File: src/rtl/bus_arbiter_pkg.sv
// Shared types and constants for the round-robin bus arbiter.
// Define ARB_TIMEOUT_EN to abort BUSY transactions that never see s_ack.
package bus_arbiter_pkg;

  localparam int          DATA_W              = 32;
  localparam int          ARB_TIMEOUT_DEFAULT = 255;
  localparam logic [31:0] ARB_ABORT_RDATA     = 32'hFFFF_FFFF;

  typedef enum logic [1:0] {
    ARB_IDLE = 2'd0,
    ARB_BUSY = 2'd1,
    ARB_DONE = 2'd2
  } arb_state_e;

endpackage

File: src/rtl/bus_arbiter_if.sv
// Master-side request buses and the shared slave port of the arbiter.
// The arbiter attaches through the slave modport; the environment uses master.
interface bus_arbiter_if
  import bus_arbiter_pkg::*;
#(
  parameter int NM = 2,
  parameter int IW = 1
) ();

  logic [NM-1:0]        m_req;
  logic [NM-1:0]        m_rw;
  logic [NM*DATA_W-1:0] m_addr;
  logic [NM*DATA_W-1:0] m_wdata;
  logic [NM-1:0]        m_ack;
  logic [NM-1:0]        m_err;
  logic [DATA_W-1:0]    m_rdata;

  logic                 s_strobe;
  logic                 s_rw;
  logic [DATA_W-1:0]    s_addr;
  logic [DATA_W-1:0]    s_wdata;
  logic [DATA_W-1:0]    s_rdata;
  logic                 s_ack;

  logic                 busy;
  logic [IW-1:0]        gnt;

  modport slave (
    input  m_req, m_rw, m_addr, m_wdata, s_rdata, s_ack,
    output m_ack, m_err, m_rdata, s_strobe, s_rw, s_addr, s_wdata, busy, gnt
  );

  modport master (
    output m_req, m_rw, m_addr, m_wdata, s_rdata, s_ack,
    input  m_ack, m_err, m_rdata, s_strobe, s_rw, s_addr, s_wdata, busy, gnt
  );

endinterface

File: src/rtl/bus_arbiter_rr_pick.sv
// Combinational round-robin picker: rotate requests to start after `last`,
// priority-encode the lowest set bit, then map the offset back to an index.
module rr_pick #(
  parameter int NM = 2,
  parameter int IW = 1
) (
  input  logic [NM-1:0] req,
  input  logic [IW-1:0] last,
  output logic [IW-1:0] win,
  output logic          any
);

  logic [IW:0]   start;
  logic [IW:0]   sum;
  logic [NM-1:0] rot;
  logic [IW-1:0] off;

  always_comb begin
    start = {1'b0, last} + (IW+1)'(1);
    if (start >= (IW+1)'(NM)) begin
      start = '0;
    end
    // Doubling the vector lets a plain right shift act as a rotate.
    rot = NM'({req, req} >> start);
    off = '0;
    for (int k = NM - 1; k >= 0; k--) begin
      if (rot[k]) begin
        off = IW'(k);
      end
    end
    sum = {1'b0, off} + start;
    if (sum >= (IW+1)'(NM)) begin
      sum = sum - (IW+1)'(NM);
    end
    win = IW'(sum);
    any = |req;
  end

endmodule

File: src/rtl/bus_arbiter.sv
// Round-robin arbiter sharing one slave port among NM masters, one access in flight.
// Optional feature: define ARB_TIMEOUT_EN to abort BUSY after TIMEOUT cycles without s_ack.
module bus_arbiter
  import bus_arbiter_pkg::*;
#(
  parameter int NM      = 2,
  parameter int IW      = 1,
  parameter int TIMEOUT = ARB_TIMEOUT_DEFAULT
) (
  input  logic          clk,
  input  logic          reset,
  bus_arbiter_if.slave  bus
);

  if (NM < 2 || NM > 8 || IW != $clog2(NM) || TIMEOUT < 1 || TIMEOUT > 65535) begin : g_bad_cfg
    $error("bus_arbiter: illegal NM/IW/TIMEOUT combination");
  end

  arb_state_e        state_q, state_d;
  logic [IW-1:0]     gnt_q, gnt_d;
  logic [NM-1:0]     ack_q, ack_d;
  logic [DATA_W-1:0] rdata_q, rdata_d;

  logic [DATA_W-1:0] addr_arr  [NM];
  logic [DATA_W-1:0] wdata_arr [NM];
  logic [IW-1:0]     pick_win;
  logic              pick_any;
  logic              in_busy;
  logic              cur_rw;

  for (genvar gi = 0; gi < NM; gi++) begin : g_unpack
    assign addr_arr[gi]  = bus.m_addr[DATA_W*gi +: DATA_W];
    assign wdata_arr[gi] = bus.m_wdata[DATA_W*gi +: DATA_W];
  end

  rr_pick #(
    .NM (NM),
    .IW (IW)
  ) u_pick (
    .req  (bus.m_req),
    .last (gnt_q),
    .win  (pick_win),
    .any  (pick_any)
  );

  assign in_busy = (state_q == ARB_BUSY);
  assign cur_rw  = bus.m_rw[gnt_q];

`ifdef ARB_TIMEOUT_EN
  localparam logic [15:0] TO_LAST = 16'(TIMEOUT - 1);

  logic [15:0]   cnt_q, cnt_d;
  logic [NM-1:0] err_q, err_d;
`endif

  always_comb begin
    state_d = state_q;
    gnt_d   = gnt_q;
    ack_d   = '0;
    rdata_d = rdata_q;
`ifdef ARB_TIMEOUT_EN
    cnt_d   = cnt_q;
    err_d   = '0;
`endif
    case (state_q)
      ARB_IDLE: begin
        if (pick_any) begin
          state_d = ARB_BUSY;
          gnt_d   = pick_win;
`ifdef ARB_TIMEOUT_EN
          cnt_d   = '0;
`endif
        end
      end
      ARB_BUSY: begin
        // s_ack takes priority over a coinciding timeout.
        if (bus.s_ack) begin
          state_d        = ARB_DONE;
          ack_d[gnt_q]   = 1'b1;
          rdata_d        = cur_rw ? '0 : bus.s_rdata;
        end
`ifdef ARB_TIMEOUT_EN
        else if (cnt_q == TO_LAST) begin
          state_d        = ARB_DONE;
          ack_d[gnt_q]   = 1'b1;
          err_d[gnt_q]   = 1'b1;
          rdata_d        = ARB_ABORT_RDATA;
        end else begin
          cnt_d          = cnt_q + 16'd1;
        end
`endif
      end
      ARB_DONE: begin
        state_d = ARB_IDLE;
      end
      default: begin
        state_d = ARB_IDLE;
      end
    endcase
  end

  always_ff @(posedge clk or posedge reset) begin
    if (reset) begin
      state_q <= ARB_IDLE;
      gnt_q   <= IW'(NM - 1);
      ack_q   <= '0;
      rdata_q <= '0;
    end else begin
      state_q <= state_d;
      gnt_q   <= gnt_d;
      ack_q   <= ack_d;
      rdata_q <= rdata_d;
    end
  end

`ifdef ARB_TIMEOUT_EN
  always_ff @(posedge clk or posedge reset) begin
    if (reset) begin
      cnt_q <= '0;
      err_q <= '0;
    end else begin
      cnt_q <= cnt_d;
      err_q <= err_d;
    end
  end

  assign bus.m_err = err_q;
`else
  assign bus.m_err = '0;
`endif

  // Slave-side outputs are gated so nothing leaks onto the bus outside BUSY.
  assign bus.s_strobe = in_busy;
  assign bus.s_rw     = in_busy & cur_rw;
  assign bus.s_addr   = in_busy ? addr_arr[gnt_q]  : '0;
  assign bus.s_wdata  = in_busy ? wdata_arr[gnt_q] : '0;

  assign bus.m_ack   = ack_q;
  assign bus.m_rdata = rdata_q;
  assign bus.busy    = (state_q != ARB_IDLE);
  assign bus.gnt     = gnt_q;

endmodule
File: src/flat_wrapper.sv
// flat-port wrapper written by rule: the top's interface ports become plain ports
module bus_arbiter_flat import bus_arbiter_pkg::*;
#(
  parameter int NM      = 2,
  parameter int IW      = 1,
  parameter int TIMEOUT = ARB_TIMEOUT_DEFAULT
)
  (clk, reset, bus_m_req, bus_m_rw, bus_m_addr, bus_m_wdata, bus_s_rdata, bus_s_ack, bus_m_ack, bus_m_err, bus_m_rdata, bus_s_strobe, bus_s_rw, bus_s_addr, bus_s_wdata, bus_busy, bus_gnt);
  bus_arbiter_if #(.NM(NM), .IW(IW)) bus_i ();
  input  logic clk;
  input  logic reset;
  input wire logic [$bits(bus_i.m_req)-1:0] bus_m_req;
  input wire logic [$bits(bus_i.m_rw)-1:0] bus_m_rw;
  input wire logic [$bits(bus_i.m_addr)-1:0] bus_m_addr;
  input wire logic [$bits(bus_i.m_wdata)-1:0] bus_m_wdata;
  input wire logic [$bits(bus_i.s_rdata)-1:0] bus_s_rdata;
  input wire logic [$bits(bus_i.s_ack)-1:0] bus_s_ack;
  output wire logic [$bits(bus_i.m_ack)-1:0] bus_m_ack;
  output wire logic [$bits(bus_i.m_err)-1:0] bus_m_err;
  output wire logic [$bits(bus_i.m_rdata)-1:0] bus_m_rdata;
  output wire logic [$bits(bus_i.s_strobe)-1:0] bus_s_strobe;
  output wire logic [$bits(bus_i.s_rw)-1:0] bus_s_rw;
  output wire logic [$bits(bus_i.s_addr)-1:0] bus_s_addr;
  output wire logic [$bits(bus_i.s_wdata)-1:0] bus_s_wdata;
  output wire logic [$bits(bus_i.busy)-1:0] bus_busy;
  output wire logic [$bits(bus_i.gnt)-1:0] bus_gnt;
  assign bus_i.m_req = bus_m_req;
  assign bus_i.m_rw = bus_m_rw;
  assign bus_i.m_addr = bus_m_addr;
  assign bus_i.m_wdata = bus_m_wdata;
  assign bus_i.s_rdata = bus_s_rdata;
  assign bus_i.s_ack = bus_s_ack;
  assign bus_m_ack = bus_i.m_ack;
  assign bus_m_err = bus_i.m_err;
  assign bus_m_rdata = bus_i.m_rdata;
  assign bus_s_strobe = bus_i.s_strobe;
  assign bus_s_rw = bus_i.s_rw;
  assign bus_s_addr = bus_i.s_addr;
  assign bus_s_wdata = bus_i.s_wdata;
  assign bus_busy = bus_i.busy;
  assign bus_gnt = bus_i.gnt;
  bus_arbiter #(.NM(NM), .IW(IW), .TIMEOUT(TIMEOUT)) u_core (.clk(clk), .reset(reset), .bus(bus_i));
endmodule
File: config.mk
export PLATFORM = ihp-sg13g2
export DESIGN_NAME = bus_arbiter_flat
export DESIGN_NICKNAME = d
export VERILOG_FILES = /design/src/rtl/bus_arbiter_pkg.sv /design/src/rtl/bus_arbiter_if.sv /design/src/rtl/bus_arbiter_rr_pick.sv /design/src/rtl/bus_arbiter.sv /design/src/flat_wrapper.sv
export SDC_FILE = /design/constraint.sdc
export NUM_CORES = 1
export LEC_CHECK = 0
export BUFFER_PORTS_ARGS = -buffer_cell sg13g2_buf_1
export CAP_MARGIN = 20
export CORE_ASPECT_RATIO = 1.2
export CORE_MARGIN = 20
export CORE_UTILIZATION = 42
export DETAILED_ROUTE_END_ITERATION = 8
export PLACE_DENSITY_LB_ADDON = 0.25
export SKIP_LAST_GASP = 1
export SLEW_MARGIN = 20
export SYNTH_ARGS = -nofsm -noshare
export SYNTH_HDL_FRONTEND = slang
export SYNTH_SLANG_ARGS = --single-unit
File: constraint.sdc
create_clock -name clk -period 3.1 [get_ports clk]
set_clock_uncertainty 0.05 [all_clocks]
set_input_delay 0.62 -clock clk [delete_from_list [all_inputs] [get_ports clk]]
set_output_delay 0.62 -clock clk [all_outputs]
set_load 0.1 [all_outputs]
==> results of run 1 <==
==> path summary, 6_finish.rpt <==
check | startpoint | end | slack (ns) | cells past startpoint
max | u_core.bus.gnt | bus_s_wdata[10] | 0.62 | 8
min | u_core.bus.m_rdata[11] | u_core.bus.m_rdata[11] | 0.30 | 2
max reg2reg | u_core.bus.gnt | u_core.bus.m_rdata[26] | 1.51 | 7
min reg2reg | u_core.bus.m_rdata[11] | u_core.bus.m_rdata[11] | 0.30 | 2
max in group asynchronous | reset | u_core.bus.m_rdata[14] | 1.64 | 5
min in group asynchronous | reset | u_core.bus.m_rdata[21] | 0.64 | 2
==> sequential cells by signal, summed over array words and instances, names as in the netlist <==
| register | flops |
|---|---|
| u_core.bus.m_rdata | 32 |
| u_core.bus.m_ack | 2 |
| u_core.state_q | 2 |
| u_core.bus.gnt | 1 |
==> cells in the mapped netlist (all sizes together) <==
cell type,number,area [um^2]
a21o,32,406
a21oi,65,590
and2,33,299
buf,31,292
dfrbpq,37,1810
inv,5,27.2
mux2,1,18.1
nand2,129,936
nand2b,1,9.07
nand3b,1,12.7
nor2,3,25.4
nor2b,1,9.07
nor3,1,9.07
o21ai,2,18.1
or2,1,9.07
tielo,1,7.26
==> worst register-to-register path, delay by kind of cell (launching register included) <==
family	cells	stage delay, ns
mux	1	0.22
compound gates	1	0.14
flops	1	0.24
simple gates	1	0.10
buf+inv	4	0.72
==> cell usage in the layout (no fill, tap or decap), drive strengths merged <==
cell type,n
a21o,32
a21oi,65
and2,33
buf,322
dfrbpq,37
inv,8
mux2,1
nand2,129
nand2b,1
nand3b,1
nor2,3
nor2b,1
nor3,1
o21ai,2
or2,1
tielo,2
==> layout make-up <==
type                    instances  area (um^2)
clock buffers                   9          131
tie cells                       2         14.5
clock inverters                 3         16.3
multi-input cells             270         2340
inverters                       5         27.2
repair buffers                313         2290
flip-flops and latches         37         1810
fillers                       607         3680
==> metal layers <==
metal | global-route usage | vias up | wire [um]
Metal1 | - | 1728 | -
Metal2 | 0.271 | 1523 | 8430
Metal3 | 0.177 | 99 | 8140
Metal4 | 0.00136 | 0 | 451
Metal5 | 0 | - | 0
==> cells by family after synthesis <==
logic type             share of synthesized area
AOI/OAI and AO/OA                          0.226
DFF                                        0.404
muxes                                    0.00405
other                                    0.00162
and+or+nand+nor                            0.292
buffers and inverters                     0.0713
==> power groups by stage <==
stage               Sequential [mW]  Combinational [mW]  Clock [mW]
global route                  0.974                2.55       0.238
finish                        0.959                2.43       0.214
floorplan                      1.54                1.47           0
CTS                           0.961                2.44       0.220
global placement              0.961                2.41           0
detailed placement            0.967                2.44           0
==> run_results.csv, run 1 <==
group,metric,value,unit
critical_path,crit_type,"register to output port",
global_route,antenna_found_initial,0,
critical_path,critPathMaxStageDelay,0.36,ns
critical_path,cpMostUsedCell,"buf_1",
finish,antenna-diode-count,0,
die,coreArea,10300,um^2
power,p_int,1.42,mW
clock_network,cts-buffers-inserted,9,
timing,tightest_slew,0.452,ns
power,clkPwrFrac,0.059,
clock_network,clock-sinks,37,
finish,layout.cells.non_filler,639,
die,die_area,20600,um^2
timing,max_freq,403,MHz
timing,finalSetupViolCount,0,
place,port_buffers,268,
detailed_routing,drc,0,
clock_network,cts_setup_buffers,0,
finish,area_growth,47.9,%
yosys,postSynthAreaPerCell,13.0,um^2
critical_path,startpoint_type,"register",
die,pin_count,271,
timing,slew_violations,0,
clock_network,h-tree-depth,3,
power,switching_share,0.606,
place,placed_area,6480,um^2
detailed_routing,drtPass1Iterations,4,
power,p_comb_frac,0.675,
die,fp.dieH,153,um
clock_network,clkLatencyLatePin,0.22,ns
detailed_routing,drt_first_iter_violations,162,
timing,rsz0062_at_grt,"false",
power,powerDensity,544,nW/um^2
detailed_routing,vias,3350,
timing,fin_crit_sh,0.800,
timing,finalHoldViolCount,0,
yosys,yosysSeqAreaShare,0.404,
place,post-place-ws,0.865,ns
critical_path,cp_slowest_cell,"buf_1",
clock_network,cts_resized,0,
die,initial_core_util,0.435,
power,p_seq_frac,0.266,
global_route,grt_pass1_wl,24.6,mm
critical_path,cp_max_fo,8,
critical_path,critPathCaptureType,"output port",
global_route,overflow,0,
timing,relSlewSlack,0.820,
yosys,syn_inst,344,
critical_path,path_cells,"buf_1 -> buf_1 -> buf_1 -> buf_1 -> buf_1 -> nand2_1 -> a21oi_1 -> buf_1",
timing,drv_fanout,0,
critical_path,path_delay_family,"buffers and inverters",
timing,fin_setup_tns,0,ns
worst_hold_path,hold_path.class,"register to register",
finish,layout-drive-gt1-share,0.0282,
clock_network,cts_hold_buf,0,
clock_network,path_clk_slew,0.04,ns
yosys,yosysWarnings,1,
detailed_routing,routed_wl,17.0,mm
place,place_congestion,0.606,
timing,holdWs,0.295,ns
yosys,yosys_register_bits,37,
critical_path,worstPathArrival,1.81,ns
outcome,status,"finished, final reports clean",
finish,fin_area,6630,um^2
die,rows,29,
yosys,synth.distinct_cells,20,
critical_path,path_buf_inv,6,
clock_network,cts_root_buf,"buf_4",
critical_path,worst_ep_required_time,2.43,ns
clock_network,cts_tree,"done",
power,p_switching,2.19,mW
detailed_routing,ant_nets,0,
global_route,grt_usage,0.110,
yosys,syn_area,4480,um^2
timing,layout_setup_ws,0.621,ns
clock_network,clk_path_buf_depth,2,
power,ir_worst_vdd,5.05,mV
power,cellLeakagePower,252,nW
global_route,grt_max_degree,9,
place,dp_hpwl,15.1,mm
finish,nets,805,
place,dp.cells,627,
power,finalPower,3.61,mW
global_route,grt_pass1_vias,3300,
detailed_routing,vias_per_cell,5.24,
timing,period_minus_slack,2.48,ns
detailed_routing,wl_per_cell,26.6,um
die,tap_cells,0,
finish,final_core_util,0.643,
die,die_w,134,um
run,drv_cap,0,
Power figures use the tool's default switching activity.
==> run 2: changes to the inputs <==
ABC_AREA = 1   (was unset)
CORE_UTILIZATION = 38   (was 42)
clock period = 2.02 ns   (was 3.1 ns; I/O delays follow)
==> run_results.csv, run 2 <==
group,metric,value,unit
yosys,synth.distinct_cells,16,
critical_path,path_delay_family,"buffers and inverters",
yosys,synth_top_area_cell,"dfrbpq_1",
die,die_w,146,um
timing,slew_violations,0,
critical_path,path_buf_inv,5,
yosys,ys.flop_type,"dfrbpq_1",
timing,finalHoldViolCount,0,
finish,area_growth,44.3,%
yosys,synth_xor_area_frac,0,
worst_hold_path,worstHoldPathCells,2,
die,tap_cells,0,
die,die_area,24500,um^2
detailed_routing,vias_per_cell,4.85,
critical_path,startpoint_type,"register",
timing,relSlewSlack,0.822,
die,coreArea,13200,um^2
global_route,antenna_found_initial,0,
die,fp.dieH,167,um
critical_path,rr_startpoint,"u_core.bus.gnt",
detailed_routing,drt_first_iter_violations,175,
critical_path,path_cells,"nand2_2 -> inv_1 -> buf_4 -> buf_2 -> buf_1 -> o21ai_1 -> a21oi_1 -> buf_2",
clock_network,cts_tree,"done",
place,dp_hpwl,15.6,mm
finish,final_core_util,0.564,
detailed_routing,wl_per_cell,24.0,um
power,powerDensity,951,nW/um^2
power,cellLeakagePower,391,nW
critical_path,cp_slowest_cell,"buf_2",
critical_path,critPathMaxStageDelay,0.23,ns
critical_path,cpMostUsedCell,"buf_2",
timing,tightest_slew,0.447,ns
place,place_congestion,0.624,
place,post-place-ws,0.285,ns
place,placed_area,7230,um^2
die,pin_count,271,
critical_path,r2r_cells,6,
critical_path,worstPathArrival,1.43,ns
place,port_buffers,268,
yosys,yosys_register_bits,37,
yosys,synth_compound_area_frac,0.233,
global_route,grt_pass1_wl,25.2,mm
yosys,yosysWarnings,1,
yosys,postSynthAreaPerCell,12.4,um^2
global_route,grt_pass1_vias,3473,
global_route,overflow,0,
place,dp.cells,714,
yosys,muxShareOfSynthArea,0,
worst_hold_path,whs_endpoint,"u_core.bus.m_rdata[26]",
yosys,yosysSeqAreaShare,0.352,
finish,nets,892,
critical_path,regToRegSetupSlack,0.63,ns
finish,most-common-layout-cells,"buf_1, inv_1, nand2_1",
clock_network,clkLatencyLatePin,0.22,ns
detailed_routing,vias,3522,
yosys,syn_area,5150,um^2
yosys,synthSimpleGateAreaFrac,0.227,
critical_path,worst_ep_required_time,1.57,ns
die,rows,33,
finish,layout-drive-gt1-share,0.135,
detailed_routing,drtPass1Iterations,4,
finish,antenna-diode-count,0,
detailed_routing,route.metal4.wl,514,um
yosys,netlist_top_cells_area,"dfrbpq_1, o21ai_1, a21oi_1",
critical_path,cp_max_fo,8,
worst_hold_path,min-delay-start,"u_core.bus.m_rdata[26]",
global_route,grt_max_degree,9,
yosys,syn_inst,414,
timing,rsz0062_at_grt,"false",
finish,layout.cells.non_filler,726,
critical_path,reg2reg_to,"u_core.bus.m_rdata[24]",
clock_network,cts_hold_buf,0,
detailed_routing,ant_nets,0,
yosys,yosysTopAreaCellShare,0.352,
detailed_routing,drc,0,
timing,drv_fanout,0,
power,finalPower,7.06,mW
detailed_routing,wl_metal3,8.39,mm
run,drv_cap,0,
power,ir_worst_vdd,12.8,mV
timing,fin_setup_tns,0,ns
timing,holdWs,0.243,ns
clock_network,cts_root_buf,"buf_4",
timing,layout_setup_ws,0.135,ns
clock_network,clk_path_buf_depth,2,
finish,final_common_cell,"buf_1",
clock_network,cts-buffers-inserted,9,
finish,largest_register_ffs,32,
yosys,ys_top_cells_by_count,"inv_1, nand2_1, o21ai_1",
clock_network,path_clk_slew,0.04,ns
yosys,synth_most_common_cell,"inv_1",
global_route,grt_usage,0.0933,
timing,max_freq,530,MHz
timing,period_minus_slack,1.89,ns
clock_network,h-tree-depth,3,
critical_path,crit_type,"register to output port",
die,initial_core_util,0.391,
yosys,synth_comb_area_leader,"compound AO/OA/AOI/OAI gates",
worst_hold_path,hold_path.class,"register to register",
timing,fin_crit_sh,0.933,
critical_path,critPathCaptureType,"output port",
detailed_routing,routed_wl,17.4,mm
detailed_routing,wl_metal2,8.51,mm
clock_network,clock-sinks,37,
finish,fin_area,7420,um^2
timing,finalSetupViolCount,0,
outcome,status,"finished, final reports clean",
run 2: cell count changes after synthesis, sizes merged, moves of 2 or more:
cell and change:
nand3 +2, a21o -32, buf +5, inv +66, and2 -33, nor2b +32
o21ai +65, nand2 -31
run 2: tightest hold or removal path, stage by stage, from the launching register on:
cell      delay [ns]
dfrbpq_1        0.18
nand2_1         0.04
nand2_1         0.04
run 2: cell families after synthesis:
| group | count (synthesis) |
|---|---|
| flip-flops | 37 |
| buffers and inverters | 107 |
| AO/OA/AOI/OAI | 132 |
| other | 1 |
| AND/OR/NAND/NOR | 137 |
run 2: what timing repair did:
item | 4_1_cts | 5_1_grt
setup buffers | 0 | 0
gates resized for setup | 0 | 10
setup endpoints to repair | 0 | 9
run 2: layout make-up:
class                   count  area [um^2]
clock buffers               9          131
clock inverters             3         16.3
fillers                   808         5750
inverters                  71          388
multi-input cells         269         2360
flip-flops and latches     37         1810
tie cells                   2         14.5
repair buffers            335         2700
run 2: power by group:
| part | internal (mW) | total (mW) | switching, mW |
|---|---|---|---|
| logic | 0.977 | 5.20 | 4.22 |
| registers | 1.43 | 1.53 | 0.102 |
| clock network | 0.168 | 0.331 | 0.163 |
| total | 2.58 | 7.06 | 4.48 |
run 2: metal layers:
layer	global-route usage	part of all wire	vias to the layer above
Metal5	0	0.00034	-
Metal4	0.00131	0.030	2
Metal3	0.154	0.48	80
Metal2	0.226	0.49	1505
Metal1	-	-	1935
run 2: how the worst max path moves through the flow:
stage,from,end,slack (ns),depth (start not counted)
after CTS,u_core.state_q[0],bus_s_wdata[9],0.04,8
final,u_core.state_q[0],bus_s_wdata[12],0.13,8
after floorplan,bus_m_rw[0],bus_s_rw,0.25,6
after global placement,u_core.state_q[1],bus_s_wdata[11],0.39,9
after global routing,u_core.state_q[0],bus_s_addr[21],0.001,7
after detailed placement,u_core.state_q[0],bus_s_wdata[9],0.29,8
